$ cat src/rtl/keccak_feeder_pkg.sv
// -----------------------------------------------------------------------------
// keccak_feeder_pkg
// Shared definitions for the Keccak message feeder: FSM state encoding and the
// default word geometry (bytes per Keccak input word, fill-count width).
// -----------------------------------------------------------------------------
package keccak_feeder_pkg;

  // Default geometry: 24-byte words, 6-bit counter (holds 0..WORD_BYTES).
  localparam int WORD_BYTES_DEF = 24;
  localparam int CNT_W_DEF      = 6;

  typedef enum logic [2:0] {
    ST_START    = 3'd0,  // pulse k_reset to the core
    ST_FILL     = 3'd1,  // accept message bytes into the word buffer
    ST_SEND     = 3'd2,  // full word, more message to follow
    ST_SEND_FL  = 3'd3,  // full word that ended the message; empty last word follows
    ST_LAST     = 3'd4,  // final (partial or empty) word
    ST_WAIT_OUT = 3'd5   // wait for the core's digest
  } state_e;

endpackage : keccak_feeder_pkg

$ cat src/rtl/keccak_byte_packer.sv
// -----------------------------------------------------------------------------
// keccak_byte_packer
// Lane-indexed byte write register. Each write stores i_data into lane
// o_count (lane 0 occupies the MSBs of o_word) and advances the count.
// i_clr zeroes the word and the count.
//
// Ports:
//   clk, reset_n        clock, asynchronous active-low reset
//   i_wr                write i_data into lane o_count, count++
//   i_data [7:0]        byte to write
//   i_clr               clear word and count (never asserted with i_wr)
//   o_word [8*WB-1:0]   packed word, first byte in MSBs
//   o_count [CNT_W-1:0] number of bytes currently held
// -----------------------------------------------------------------------------
module keccak_byte_packer
  import keccak_feeder_pkg::*;
#(
  parameter int WORD_BYTES = WORD_BYTES_DEF,
  parameter int CNT_W      = CNT_W_DEF
) (
  input  logic                    clk,
  input  logic                    reset_n,
  input  logic                    i_wr,
  input  logic [7:0]              i_data,
  input  logic                    i_clr,
  output logic [8*WORD_BYTES-1:0] o_word,
  output logic [CNT_W-1:0]        o_count
);

  // Lane i lives at r_lanes[WORD_BYTES-1-i] so lane 0 lands in the MSBs.
  logic [WORD_BYTES-1:0][7:0] r_lanes;
  logic [CNT_W-1:0]           r_count;

  // NOTE: the lane register is reset (not left uninitialised like a RAM)
  // because the word is a visible output that must read zero out of reset.
  always_ff @(posedge clk or negedge reset_n) begin
    if (!reset_n) begin
      r_lanes <= '0;
      r_count <= '0;
    end else if (i_clr) begin
      r_lanes <= '0;
      r_count <= '0;
    end else if (i_wr) begin
      // NOTE: non-blocking assignments keep every register update in this
      // block reading the pre-edge values, independent of statement order.
      for (int i = 0; i < WORD_BYTES; i++) begin
        if (r_count == CNT_W'(i)) r_lanes[WORD_BYTES-1-i] <= i_data;
      end
      r_count <= r_count + 1'b1;
    end
  end

  assign o_word  = r_lanes;
  assign o_count = r_count;

endmodule : keccak_byte_packer

$ cat src/rtl/keccak_msg_feeder.sv
// -----------------------------------------------------------------------------
// keccak_msg_feeder
// Packs a byte stream (valid/ready, s_last marks the message end) into
// WORD_BYTES-wide words for a Keccak core, flags the final partial or empty
// word with its byte count, and waits for the digest before the next message.
//
// Optional feature: define KECCAK_FEEDER_STATS_EN to build the saturating
// message-length counter on msg_len; otherwise msg_len is tied to zero.
//
// Ports:
//   clk, reset_n        clock, asynchronous active-low reset
//   s_data/valid/last   upstream byte stream; s_ready accepts a byte
//   k_reset             one-cycle active-high reset pulse to the core
//   k_in                packed word, first byte in MSBs
//   k_in_ready          word strobe (combinational; that cycle is the transfer)
//   k_is_last           strobed word is the final word
//   k_byte_num          valid bytes in the final word
//   k_buffer_full       core cannot accept a word
//   k_out_ready         core digest valid
//   busy                high except when idle in FILL with no bytes held
//   msg_done            one-cycle pulse when the digest is ready
//   msg_len             bytes in the current/last message (stats build only)
// -----------------------------------------------------------------------------
module keccak_msg_feeder
  import keccak_feeder_pkg::*;
#(
  parameter int WORD_BYTES = WORD_BYTES_DEF,
  parameter int CNT_W      = CNT_W_DEF
) (
  input  logic                    clk,
  input  logic                    reset_n,
  input  logic [7:0]              s_data,
  input  logic                    s_valid,
  input  logic                    s_last,
  output logic                    s_ready,
  output logic                    k_reset,
  output logic [8*WORD_BYTES-1:0] k_in,
  output logic                    k_in_ready,
  output logic                    k_is_last,
  output logic [CNT_W-1:0]        k_byte_num,
  input  logic                    k_buffer_full,
  input  logic                    k_out_ready,
  output logic                    busy,
  output logic                    msg_done,
  output logic [15:0]             msg_len
);

  state_e           r_state;
  state_e           w_state_nxt;
  logic             r_armed;      // low only until the first edge after reset
  logic             w_accept;
  logic             w_xfer;
  logic             w_clr;
  logic             w_word_fill;  // accepted byte completes the word
  logic [CNT_W-1:0] w_count;

  // State register. r_armed holds START without a k_reset pulse while reset
  // is asserted, so the pulse appears on the first cycle after release.
  always_ff @(posedge clk or negedge reset_n) begin
    if (!reset_n) begin
      r_state <= ST_START;
      r_armed <= 1'b0;
    end else begin
      r_state <= w_state_nxt;
      r_armed <= 1'b1;
    end
  end

  assign s_ready     = (r_state == ST_FILL);
  assign w_accept    = s_valid && s_ready;
  assign w_word_fill = (w_count == CNT_W'(WORD_BYTES - 1));
  assign w_xfer      = !k_buffer_full &&
                       ((r_state == ST_SEND) || (r_state == ST_SEND_FL) ||
                        (r_state == ST_LAST));

  // NOTE: every output of this block gets a default first so no path leaves
  // a signal unassigned, which would infer a latch.
  always_comb begin
    w_state_nxt = r_state;
    w_clr       = 1'b0;
    unique case (r_state)
      ST_START: begin
        w_clr = 1'b1;
        if (r_armed) w_state_nxt = ST_FILL;
      end
      ST_FILL: begin
        if (w_accept) begin
          if (s_last)           w_state_nxt = w_word_fill ? ST_SEND_FL : ST_LAST;
          else if (w_word_fill) w_state_nxt = ST_SEND;
        end
      end
      ST_SEND: begin
        if (w_xfer) begin
          w_clr       = 1'b1;
          w_state_nxt = ST_FILL;
        end
      end
      ST_SEND_FL: begin
        // The full word did not carry the end marker, so an empty final
        // word follows it.
        if (w_xfer) begin
          w_clr       = 1'b1;
          w_state_nxt = ST_LAST;
        end
      end
      ST_LAST: begin
        if (w_xfer) w_state_nxt = ST_WAIT_OUT;
      end
      ST_WAIT_OUT: begin
        if (k_out_ready) w_state_nxt = ST_START;
      end
      default: w_state_nxt = ST_START;
    endcase
  end

  keccak_byte_packer #(
    .WORD_BYTES (WORD_BYTES),
    .CNT_W      (CNT_W)
  ) u_packer (
    .clk     (clk),
    .reset_n (reset_n),
    .i_wr    (w_accept),
    .i_data  (s_data),
    .i_clr   (w_clr),
    .o_word  (k_in),
    .o_count (w_count)
  );

  assign k_reset    = r_armed && (r_state == ST_START);
  assign k_in_ready = w_xfer;
  assign k_is_last  = w_xfer && (r_state == ST_LAST);
  assign k_byte_num = k_is_last ? w_count : '0;
  assign msg_done   = (r_state == ST_WAIT_OUT) && k_out_ready;
  assign busy       = r_armed && !((r_state == ST_FILL) && (w_count == '0));

`ifdef KECCAK_FEEDER_STATS_EN
  logic [15:0] r_msg_len;

  always_ff @(posedge clk or negedge reset_n) begin
    if (!reset_n) begin
      r_msg_len <= '0;
    end else if (r_state == ST_START) begin
      r_msg_len <= '0;
    end else if (w_accept && (r_msg_len != 16'hFFFF)) begin
      r_msg_len <= r_msg_len + 16'd1;
    end
  end

  assign msg_len = r_msg_len;
`else
  assign msg_len = '0;
`endif

endmodule : keccak_msg_feeder

$ cat config.mk
export PLATFORM = asap7
export DESIGN_NAME = keccak_msg_feeder
export DESIGN_NICKNAME = d
export VERILOG_FILES = /design/src/rtl/keccak_feeder_pkg.sv /design/src/rtl/keccak_byte_packer.sv /design/src/rtl/keccak_msg_feeder.sv
export SDC_FILE = /design/constraint.sdc
export NUM_CORES = 1
export LEC_CHECK = 0
export BUFFER_PORTS_ARGS = -buffer_cell BUFx4_ASAP7_75t_R
export CAP_MARGIN = 20
export CORE_UTILIZATION = 53
export CORNER = TC
export DETAILED_ROUTE_END_ITERATION = 16
export PLACE_DENSITY_LB_ADDON = 0.2
export REMOVE_ABC_BUFFERS = 1
export SYNTH_ARGS = -nofsm -noshare
export SYNTH_HDL_FRONTEND = slang
export SYNTH_SLANG_ARGS = --single-unit
$ cat constraint.sdc
# times in ps, capacitances in fF
create_clock -name clk -period 700 [get_ports clk]
set_input_delay 70 -clock clk [delete_from_list [all_inputs] [get_ports clk]]
set_output_delay 70 -clock clk [all_outputs]
set_load 2 [all_outputs]
---- Yosys cells after proc, flatten, opt, wreduce, memory -nomap -nowiden ----
Index checks and enable logic that the tools add are counted.
W data, S select, Z words.
word-level totals
  register bits ........................... 202
operators by class
  eq/ne operators ......................... 35
  mux-type cells .......................... 41
  add/subtract/negate cells ............... 1
  reduce and logical (&&, ||, !) cells .... 64
operators with widths
  kind                   count
  $mux W192              2
  $mux W8                24
  $reduce_bool A2 Y1     25
  $eq A6 B4 Y1 const B   8
  $eq A6 B5 Y1 const B   8
  $reduce_and A2 Y1      24
  $mux W3                9
  $eq A6 B3 Y1 const B   4
  $mux W6                3
  $pmux W3 S6            1
  $eq A6 B2 Y1 const B   2
  $ne A2 B2 Y1 const B   5
  $logic_and A1 B1 Y1    7
  $reduce_and A7 Y1      1
  $add A6 B1 Y6 const B  1
  $eq A3 B2 Y1 const B   2
  $eq A3 B3 Y1 const B   2
  $eq A6 B1 Y1 const B   1
  $logic_not A6 Y1       1
  $eq A3 B1 Y1 const B   1
  $logic_not A3 Y1       1
  $ne A3 B2 Y1 const B   1
  $logic_not A1 Y1       2
  $logic_or A1 B1 Y1     2
  4 further kinds        4

---- Depth between registers and ports, before layout ----
Gate-level depths: netlist of run 1.
  depth after elaboration ................. 8
  gate-level depth with buffers ........... 9
  depth with buffers taken out ............ 5

---- Hierarchy ----
Synthesis of run 1 repeated with hierarchy kept, for this count alone.
second synthesis, totals
  cells, all modules ...................... 1,085
  area total of the unflattened synthesis .. 155.977 um^2
modules (own cells, without submodules)
  module              sequential area each (um^2)  cells an instance  times used  area each (um^2)
  keccak_byte_packer  75.058                       1,007              1           147.856
  keccak_msg_feeder   1.516                        78                 1           8.121

---- Worst setup path after synthesis of run 1 ----
Ideal clock, no wire load.
  kind .................................... reg2out
  start ................................... reg u_packer.r_count[3] (netlist: u_packer.o_count[3])
  end ..................................... out busy
  buffers on the path ..................... 3
  stages on the path, launching flop included .. 7
  data arrival time ....................... 246.9 ps
  required time ........................... 630.0 ps
  path slack .............................. 383.1 ps
  path through ............................ DFFASRHQNx1 > BUFx2 > AND4x1 > BUFx2 > BUFx2 > AND4x1 > NOR2x1
between the ends
  word-level cells in the longest chain between the ends .. 4
ends and longest elaborated chain
  item                    line                      text
  from (decl)             keccak_byte_packer.sv:32  logic [CNT_W-1:0] r_count;
  from (signal assigned)  keccak_byte_packer.sv:49  r_count <= r_count + 1'b1;
  $logic_not A6 Y1        keccak_msg_feeder.sv:134  assign busy = r_armed && !((r_state == ST_FILL) && (w_count == '0));
  $logic_and A1 B1 Y1     keccak_msg_feeder.sv:134
  $logic_not A1 Y1        keccak_msg_feeder.sv:134
  $logic_and A1 B1 Y1     keccak_msg_feeder.sv:134
  to (decl)               keccak_msg_feeder.sv:43   output logic busy,
No other way between the ends.

---- Final worst setup path of run 1 ----
  start ................................... reg r_state[1]
  end ..................................... reg u_packer.r_lanes (netlist bit u_packer.o_word[9])
between the ends
  word-level cells in the longest chain between the ends .. 8
  elaborated cells between the ends (all ways) .. 16
  classes of those cells .................. eq/ne: 4; mux: 3; reduce/logical: 9
ends and longest elaborated chain
  item                                 line                                               text
  from (decl)                          keccak_msg_feeder.sv:48                            state_e r_state;
  from (signal assigned)               keccak_msg_feeder.sv:64                            r_state <= w_state_nxt;
  $eq A3 B2 Y1                         keccak_msg_feeder.sv:73, keccak_msg_feeder.sv:81
  $logic_or A1 B1 Y1 (2 in a row)      keccak_msg_feeder.sv:73                            ((r_state == ST_SEND) || (r_state == ST_SEND_FL) ||
  $logic_and A1 B1 Y1                  keccak_msg_feeder.sv:72                            assign w_xfer = !k_buffer_full &&
  $mux W1                              keccak_msg_feeder.sv:93, keccak_msg_feeder.sv:101
  $pmux W1 S2                          keccak_msg_feeder.sv:81                            unique case (r_state)
  $reduce_bool A2 Y1 (no source line)  -
  $reduce_and A2 Y1 (no source line)   -
  to (signal, indexed assignment)      keccak_byte_packer.sv:47                           if (r_count == CNT_W'(i)) r_lanes[WORD_BYTES-1-i] <= i_data;
  to (decl)                            keccak_byte_packer.sv:31                           logic [WORD_BYTES-1:0][7:0] r_lanes;
Parallel ways exist; a longest one is shown, timed or not.
A chain may end at the register's enable or synchronous reset.

==> flow_summary.toml, run 1 <==
[yosys]
netlist-cell-type-count = 28
synthesis.instances = 1018
yosysMostFrequentCell = "INVx1"
asyncSetResetFlopFracSynth_pct = 100.0
netlist.top_cell.by_area = "DFFASRHQNx1"
synth_sequential_area_ratio_pct = 52.96
flip_flop_and_latch_count_after_synthesis = 202
synth-warning-count = 1
syn-mean-instance-area_um2 = 0.1420
netlist_top_cells_area = "DFFASRHQNx1, OA211x2, AO21x1"
synth_top_cells_by_count = "INVx1, DFFASRHQNx1, AO21x1"
syn_area_um2 = 144.6
dominantRegCellSynth = "DFFASRHQNx1"
yosysTopAreaCellShare_pct = 52.96

[power_and_ir_drop]
cellLeakagePower_nw = 157.6
switchingPower_mw = 0.3024
sequential_share_of_power_pct = 31.9
cell_internal_pwr_mw = 0.4808
comb_power_share_pct = 32.5
p_per_area_nw_per_um2 = 4413
p_clk_share_pct = 35.6
swShare_pct = 38.60
vdd_drop_max_v = 0.001955

[worst_setup_path]
worst-setup-path-type = "flop to flop"
required_ps = 784
critical_path.reg2reg.endpoint = "u_packer.o_word[9]"
cp-end-kind = "flop"
r2r.worst_path.cells = 5
path_max_fanout = 125
reg2reg_setup_slack_ps = 221
sort_of_element_at_the_start_of_the_critical_path = "flop"
critical_path.reg2reg.startpoint = "r_state[1]"
timing.critical_path.arrival_ps = 564

[layout]
layout_utilization_pct = 66.52
finalInstanceArea_um2 = 177.5
antennaDiodeCount = 0
areaGrowthSynthToFinish_pct = 22.77
layout.filler_cells = 1474
layout.nets = 1390
final_layout_size_suffix_gt1_share_pct = 34.07

[place]
dp.final_hpwl_um = 2226
number_of_buffer_cells_added_on_primary_ports = 217
place.gp.congestion = 0.5497
dpl_cell_area_um2 = 171.2

[global_routing]
top_usage_layer = "M2"
global_route.usage.m4_pct = 3.717
grt_ovf = 0
grt_first_pass_wirelength_um = 5282
grt_max_degree = 126
grt.m2_usage_pct = 28.80
groute.usage.overall_pct = 11.86
grtUsagem3_pct = 23.76
first_global_vias = 9834

[route]
count_of_nets_left_with_antenna_violations_after_detail_routing = 0
route.detailed.drc = 0
wl_m2_um = 1145
first_pass_iters = 5
routed-wl-m3_um = 1685
via_cell_ratio = 7.363
routed_wl_um = 3470
vias = 11150
drt-wirelength-per-cell_um = 2.292
m4_wirelength_um = 538
first_iter_violations = 320

[run]
drv_cap = 0

[floorplan]
std_cell_rows = 60
vertical_die_dimension_um = 18.52
die_area_um2 = 342.8
die_width_um = 18.52
boundaryPins = 234
floorplan.initialDensity_pct = 54.19
core_um2 = 266.8

[clock_network]
tritoncts = "built"
cts_sinks = 202
post_cts_resize_count = 0
clkLatencyLatePin_ps = 95
cts.reportedPaths.clkPinSlew_ps = 16
cts_made_buffers = 24
cts-htree-levels = 1
max_clock_buf_depth = 3
cts-root-buf = "BUFx4"

[timing]
period_minus_slack_ps = 479.3
timing_worst_slew_pin_value_ps = 300.0
max_freq_mhz = 2086
skew_ps = 6.468
final_hold_viol_count = 0
whs_ps = 1.695
rsz0062_at_grt = "no"
final_setup_viols = 0
report.final.slew_viol_count = 0
relSlewSlack_pct = 6.263
finalSetupTns_ps = 0
post-route-period-util_pct = 68.48

[worst_hold_path]
hold_class = "input pin to asynchronous set/reset pin"

[run_status]
result_of_the_run = "finished clean"
-- cells in the final DEF, fill, tap and decap left out, drive strengths merged, types with 6 or more instances in the layout --
master     Yosys  routed
AND2           6       6
AND3          10      10
AND4          14      14
AO21         190     190
BUF          112     270
DFFASRHQN    202     202
INV          214     215
NAND2         33      33
NOR2          11      11
OA211        187     187
OAI21          9       9
OR3           14      14
TIEHI          1     203
TIELO          1      16
-- worst max-delay path by stage --
stage                                 endpoint        from  cells past startpoint
after floorplan           u_packer.o_word[100]  r_state[1]                      4
after global placement     u_packer.o_word[21]  r_state[1]                      5
after detailed placement   u_packer.o_word[45]  r_state[1]                      5
after CTS                           k_in_ready  r_state[1]                      4
after global routing      u_packer.o_word[130]  r_state[1]                      5
final                       u_packer.o_word[9]  r_state[1]                      5
-- critical path: stages (launching register included) --
cell and delay [ps]:
DFFASRHQNx1 110, INVx1 30, AND2x2 34, OR3x2 96
BUFx6f 65, OA211x2 85
-- cell families after synthesis --
logic type,after synthesis,synth area share (%)
compound gates,392,27.87
buf+inv,326,12.97
flops,202,52.96
simple gates,94,5.910
xor+xnor,2,0.2219
other cells,2,0.06051
-- registers in the layout, indices dropped and copies added (netlist names) --
signal and flops:
u_packer.o_count 6, u_packer.o_word 192, r_state 3, r_armed 1
-- metal layers --
layer | up-vias | part of all wire, %
M7 | - | 0
M6 | 0 | 0
M5 | 0 | 2.9
M4 | 151 | 16
M3 | 1003 | 49
M2 | 6105 | 33
M1 | 3889 | -
-- layout make-up --
| cell class | instances | area [um^2] | area share, % |
|---|---|---|---|
| multi-input combinational | 488 | 49.16 | 27.70 |
| inverter | 214 | 9.419 | 5.306 |
| clock inverter | 1 | 0.07290 | 0.04107 |
| clock buffer | 43 | 6.109 | 3.442 |
| tie | 219 | 9.579 | 5.397 |
| tap | 120 | 3.499 | 1.971 |
| timing repair buffer | 227 | 23.08 | 13.00 |
| sequential | 202 | 76.57 | 43.14 |
-- power by group through the flow --
| stage | clock (mW) | sequential, mW | combinational [mW] |
|---|---|---|---|
| floorplan | 0 | 0.252 | 0.168 |
| global placement | 0 | 0.255 | 0.250 |
| detailed placement | 0 | 0.255 | 0.252 |
| CTS | 0.280 | 0.250 | 0.253 |
| global route | 0.291 | 0.251 | 0.267 |
| finish | 0.279 | 0.250 | 0.254 |
-- through the flow --
stage          power [mW]  cells  setup slack (ps)
5_1_grt            0.8087   1514             208.8
6_report           0.7833   1514             220.7
2_1_floorplan      0.4197   1123             267.6
4_1_cts            0.7826   1514             247.2
3_3_place_gp       0.5050   1469             264.0
3_5_place_dp       0.5066   1469             262.2
-- what timing repair did --
| action | in CTS | in global routing |
|---|---|---|
| hold buffers | 1 | 0 |
| setup buffers | 0 | 0 |
| hold endpoints to repair | 2 | 0 |
(Power assumes the default switching activity.)
==> run 2, diff against run 1 <==
--- a/config.mk
+++ b/config.mk
@@ -7,7 +7,7 @@
 export LEC_CHECK = 0
 export BUFFER_PORTS_ARGS = -buffer_cell BUFx4_ASAP7_75t_R
 export CAP_MARGIN = 20
-export CORE_UTILIZATION = 53
+export CORE_UTILIZATION = 51
 export CORNER = TC
 export DETAILED_ROUTE_END_ITERATION = 16
 export PLACE_DENSITY_LB_ADDON = 0.2
==> constraint.sdc (replaced) <==
# times in ps, capacitances in fF
create_clock -name clk -period 430 [get_ports clk]
set_input_delay 43 -clock clk [delete_from_list [all_inputs] [get_ports clk]]
set_output_delay 43 -clock clk [all_outputs]
set_load 2 [all_outputs]
==> flow_summary.toml, run 2 (same netlist as run 1, synthesis figures left out) <==
[run_status]
result_of_the_run = "finished clean"

[route]
m4_wirelength_um = 503
route.detailed.drc = 0
first_iter_violations = 354
wl_m2_um = 1261
count_of_nets_left_with_antenna_violations_after_detail_routing = 0
routed_wl_um = 3503
drt-wirelength-per-cell_um = 2.282
via_cell_ratio = 7.357
routed-wl-m3_um = 1653
first_pass_iters = 4
vias = 11290

[global_routing]
grt.m2_usage_pct = 30.24
global_route.usage.m4_pct = 2.964
groute.usage.overall_pct = 11.65
grt_first_pass_wirelength_um = 5417
first_global_vias = 9796
grt_max_degree = 190
top_usage_layer = "M2"
grtUsagem3_pct = 22.12
grt_ovf = 0

[clock_network]
clkLatencyLatePin_ps = 97
max_clock_buf_depth = 3
cts_made_buffers = 25
tritoncts = "built"
cts-root-buf = "BUFx4"
cts-htree-levels = 1
cts_sinks = 202
cts.reportedPaths.clkPinSlew_ps = 16
hold_buffers = 4
post_cts_resize_count = 0
post_cts_repair_timing_setup_buffer_count = 0

[layout]
areaGrowthSynthToFinish_pct = 24.22
max_ffs_per_register = 192
final_layout_size_suffix_gt1_share_pct = 34.87
finalInstanceArea_um2 = 179.6
final_cell_count_no_fill = 1535
layout.filler_cells = 1510
layout_utilization_pct = 63.88
layout.nets = 1409
final_cell_mix = "BUFx4, INVx1, TIEHIx1, DFFASRHQNx1, AO21x1"
most_common_cell_after_layout_fill_and_taps_aside = "BUFx4"
antennaDiodeCount = 0

[place]
place.gp.congestion = 0.5979
dpl_cell_area_um2 = 173.0
dpl_worst_slack_ps = 90.92
numPlacedInstances = 1487
number_of_buffer_cells_added_on_primary_ports = 217
dp.final_hpwl_um = 2207

[timing]
final_setup_viols = 0
final_hold_viol_count = 0
post-route-period-util_pct = 93.99
whs_ps = 7.999
finalWorstSetupSlack_ps = 25.84
period_minus_slack_ps = 404.2
timing_worst_slew_pin_value_ps = 259.7
max_freq_mhz = 2474
finalSetupTns_ps = 0
rsz0062_at_grt = "no"
relSlewSlack_pct = 18.85
skew_ps = 7.054
report.final.slew_viol_count = 0

[worst_setup_path]
worst-setup-path-type = "flop to flop"
critical_path.reg2reg.endpoint = "u_packer.o_word[165]"
cp-end-kind = "flop"
timing.critical_path.arrival_ps = 493
required_ps = 519
cp-endpoint = "u_packer.o_word[165]"
reg2reg_setup_slack_ps = 26
critical_path.reg2reg.startpoint = "r_state[1]"
critPathLaunch = "r_state[1]"
sort_of_element_at_the_start_of_the_critical_path = "flop"
r2r.worst_path.cells = 6
path_max_fanout = 189

[floorplan]
vertical_die_dimension_um = 18.84
std_cell_rows = 62
core_um2 = 281.1
floorplan.initialDensity_pct = 51.43
die_area_um2 = 354.8
die_width_um = 18.84
boundaryPins = 234

[power_and_ir_drop]
cellLeakagePower_nw = 161.4
finalPower_mw = 1.301
vdd_drop_max_v = 0.004674
p_per_area_nw_per_um2 = 7242

[run]
drv_cap = 0

[worst_hold_path]
hold_class = "input pin to asynchronous set/reset pin"
==> run 2: cell count changes in the layout (fill, tap and decap cells not counted), sizes merged <==
cell and change:
BUF +16, INV +1
==> run 2: layout make-up <==
type	count	area, um^2	share of cell area (%)
multi-input combinational	488	49.16	27.37
sequential	202	76.57	42.64
clock buffer	41	6.065	3.377
tie	219	9.579	5.334
clock inverter	2	0.1750	0.09742
timing repair buffer	245	25.00	13.92
tap	124	3.616	2.013
inverter	214	9.419	5.244
==> run 2: power by group <==
part | internal, mW | total, mW | switching (mW) | leakage (nW)
combinational | 0.164 | 0.450 | 0.285 | 125
sequential | 0.371 | 0.390 | 0.0183 | 28.7
clock | 0.263 | 0.461 | 0.198 | 8.17
==> run 2: per-layer routing <==
layer,share of wire [%],vias up
M1,-,3925
M2,36,6178
M3,47,1046
M4,14,144
M5,2.4,0
M6,0,0
M7,0,-
==> run 2: worst max-delay path, cell delays in order (launching register included) <==
cell and delay, ps:
DFFASRHQNx1 66, BUFx3 38, INVx1 19, AND2x2 29
OR3x2 37, BUFx10 31, OA211x2 101
==> run 2: worst min-delay path by stage <==
stage | start | to | slack, ps | cells past startpoint
after detailed placement | u_packer.o_word[3] | u_packer.o_word[3] | 57 | 1
final | reset_n | u_packer.o_word[138] | 8 | 4
after global routing | s_data[4] | u_packer.o_word[148] | 5 | 2
after global placement | u_packer.o_word[0] | u_packer.o_word[0] | 57 | 1
after floorplan | reset_n | r_armed | 22 | 0
after CTS | k_buffer_full | r_state[2] | 1 | 4
==> run 3, diff against run 2 <==
--- a/config.mk
+++ b/config.mk
@@ -7,7 +7,7 @@
 export LEC_CHECK = 0
 export BUFFER_PORTS_ARGS = -buffer_cell BUFx4_ASAP7_75t_R
 export CAP_MARGIN = 20
-export CORE_UTILIZATION = 51
+export CORE_UTILIZATION = 53
 export CORNER = TC
 export DETAILED_ROUTE_END_ITERATION = 16
 export PLACE_DENSITY_LB_ADDON = 0.2
==> constraint.sdc (replaced) <==
# times in ps, capacitances in fF
create_clock -name clk -period 455 [get_ports clk]
set_input_delay 45.5 -clock clk [delete_from_list [all_inputs] [get_ports clk]]
set_output_delay 45.5 -clock clk [all_outputs]
set_load 2 [all_outputs]
==> flow_summary.toml, run 3 (same netlist as run 1, synthesis figures left out) <==
[run_status]
result_of_the_run = "finished clean"

[power_and_ir_drop]
cellLeakagePower_nw = 160.3
switchingPower_mw = 0.4678
p_clk_share_pct = 35.8
comb_power_share_pct = 32.9
finalPower_mw = 1.218
vdd_drop_max_v = 0.005617
swShare_pct = 38.41
sequential_share_of_power_pct = 31.3
cell_internal_pwr_mw = 0.7498
p_per_area_nw_per_um2 = 6809

[timing]
rsz0062_at_grt = "no"
report.final.slew_viol_count = 0
final_hold_viol_count = 0
relSlewSlack_pct = 31.35
final_setup_viols = 0
timing_worst_slew_pin_value_ps = 219.7
max_freq_mhz = 2503
post-route-period-util_pct = 87.80
period_minus_slack_ps = 399.5
skew_ps = 7.537
finalSetupTns_ps = 0
finalWorstSetupSlack_ps = 55.51

[clock_network]
max_clock_buf_depth = 3
tritoncts = "built"
cts_made_buffers = 24
post_cts_resize_count = 0
post_cts_repair_timing_setup_buffer_count = 0
cts-root-buf = "BUFx4"
cts.reportedPaths.clkPinSlew_ps = 15
cts_sinks = 202
cts-htree-levels = 1
clkLatencyLatePin_ps = 96
hold_buffers = 3

[layout]
final_layout_size_suffix_gt1_share_pct = 34.59
max_ffs_per_register = 192
finalInstanceArea_um2 = 178.8
layout.nets = 1403
final_cell_mix = "BUFx4, INVx1, TIEHIx1, DFFASRHQNx1, AO21x1"
most_common_cell_after_layout_fill_and_taps_aside = "BUFx4"
final_cell_count_no_fill = 1525
antennaDiodeCount = 0
areaGrowthSynthToFinish_pct = 23.70

[route]
first_iter_violations = 366
routed-wl-m3_um = 1713
drt-wirelength-per-cell_um = 2.312
m4_wirelength_um = 572
count_of_nets_left_with_antenna_violations_after_detail_routing = 0
wl_m2_um = 1131
first_pass_iters = 4
vias = 11040
via_cell_ratio = 7.237
routed_wl_um = 3526
route.detailed.drc = 0

[worst_setup_path]
timing.critical_path.arrival_ps = 354
worst-setup-path-type = "flop to output port"
cp-end-kind = "output port"
path_max_fanout = 14
required_ps = 410
sort_of_element_at_the_start_of_the_critical_path = "flop"

[floorplan]
boundaryPins = 234
floorplan.initialDensity_pct = 54.19
die_area_um2 = 342.8
std_cell_rows = 60
die_width_um = 18.52
core_um2 = 266.8
vertical_die_dimension_um = 18.52

[place]
dpl_cell_area_um2 = 172.4
numPlacedInstances = 1480
number_of_buffer_cells_added_on_primary_ports = 217
dpl_worst_slack_ps = 106.4
place.gp.congestion = 0.5523
dp.final_hpwl_um = 2251

[run]
drv_cap = 0

[global_routing]
grt_first_pass_wirelength_um = 5310
grt_max_degree = 121
grt_ovf = 0
groute.usage.overall_pct = 11.96
first_global_vias = 9737

[worst_hold_path]
hold_class = "input pin to asynchronous set/reset pin"
run 3: worst max-delay path: stages, from the launching register on:
cell	delay [ps]
DFFASRHQNx1	66
BUFx3	38
INVx1	19
OR4x1	69
NAND2x1	32
BUFx4	32
run 3: path summary, 6_finish.rpt:
check	from	to	slack [ps]	cells past startpoint
hold / removal	reset_n	u_packer.o_count[2]	1	3
min in group clk	k_buffer_full	r_state[2]	7	4
hold reg to reg	u_packer.o_word[4]	u_packer.o_word[4]	57	1
max in group asynchronous	reset_n	u_packer.o_word[45]	330	4
setup reg to reg	r_state[2]	u_packer.o_word[46]	89	4
setup / recovery	r_state[1]	k_in_ready	56	5
run 3: metal layers:
layer | up-vias | share of wire (%) | GRT usage (%)
M1 | 3913 | - | -
M2 | 5989 | 32 | 28.90
M3 | 981 | 49 | 23.73
M4 | 153 | 16 | 3.933
M5 | 0 | 3.1 | 2.430
M6 | 0 | 0 | 0
M7 | - | 0 | 0
run 3: power by group through the flow:
stage          combinational (mW)  clock [mW]  sequential [mW]
3_5_place_dp                0.398           0            0.389
6_report                    0.401       0.436            0.382
4_1_cts                     0.399       0.435            0.381
3_3_place_gp                0.394           0            0.388
2_1_floorplan               0.258           0            0.388
5_1_grt                     0.419       0.453            0.384
run 3: per-stage QoR:
| step | hold WS (ps) | util, % |
|---|---|---|
| after floorplan | 24.34 | - |
| after global placement | 56.50 | 64.61 |
| after detailed placement | 56.60 | 64.61 |
| after CTS | 3.246 | 67.03 |
| after global routing | 0.1335 | 67.03 |
| final | 0.9907 | 67.03 |
run 3: final cells by class:
cell class	count	area (um^2)
tie cells	219	9.579
clock inverters	1	0.07290
well taps	120	3.499
clock buffers	41	6.167
inverters	214	9.419
repair buffers	240	24.36
multi-input cells	488	49.16
flip-flops and latches	202	76.57
fillers	1413	87.98
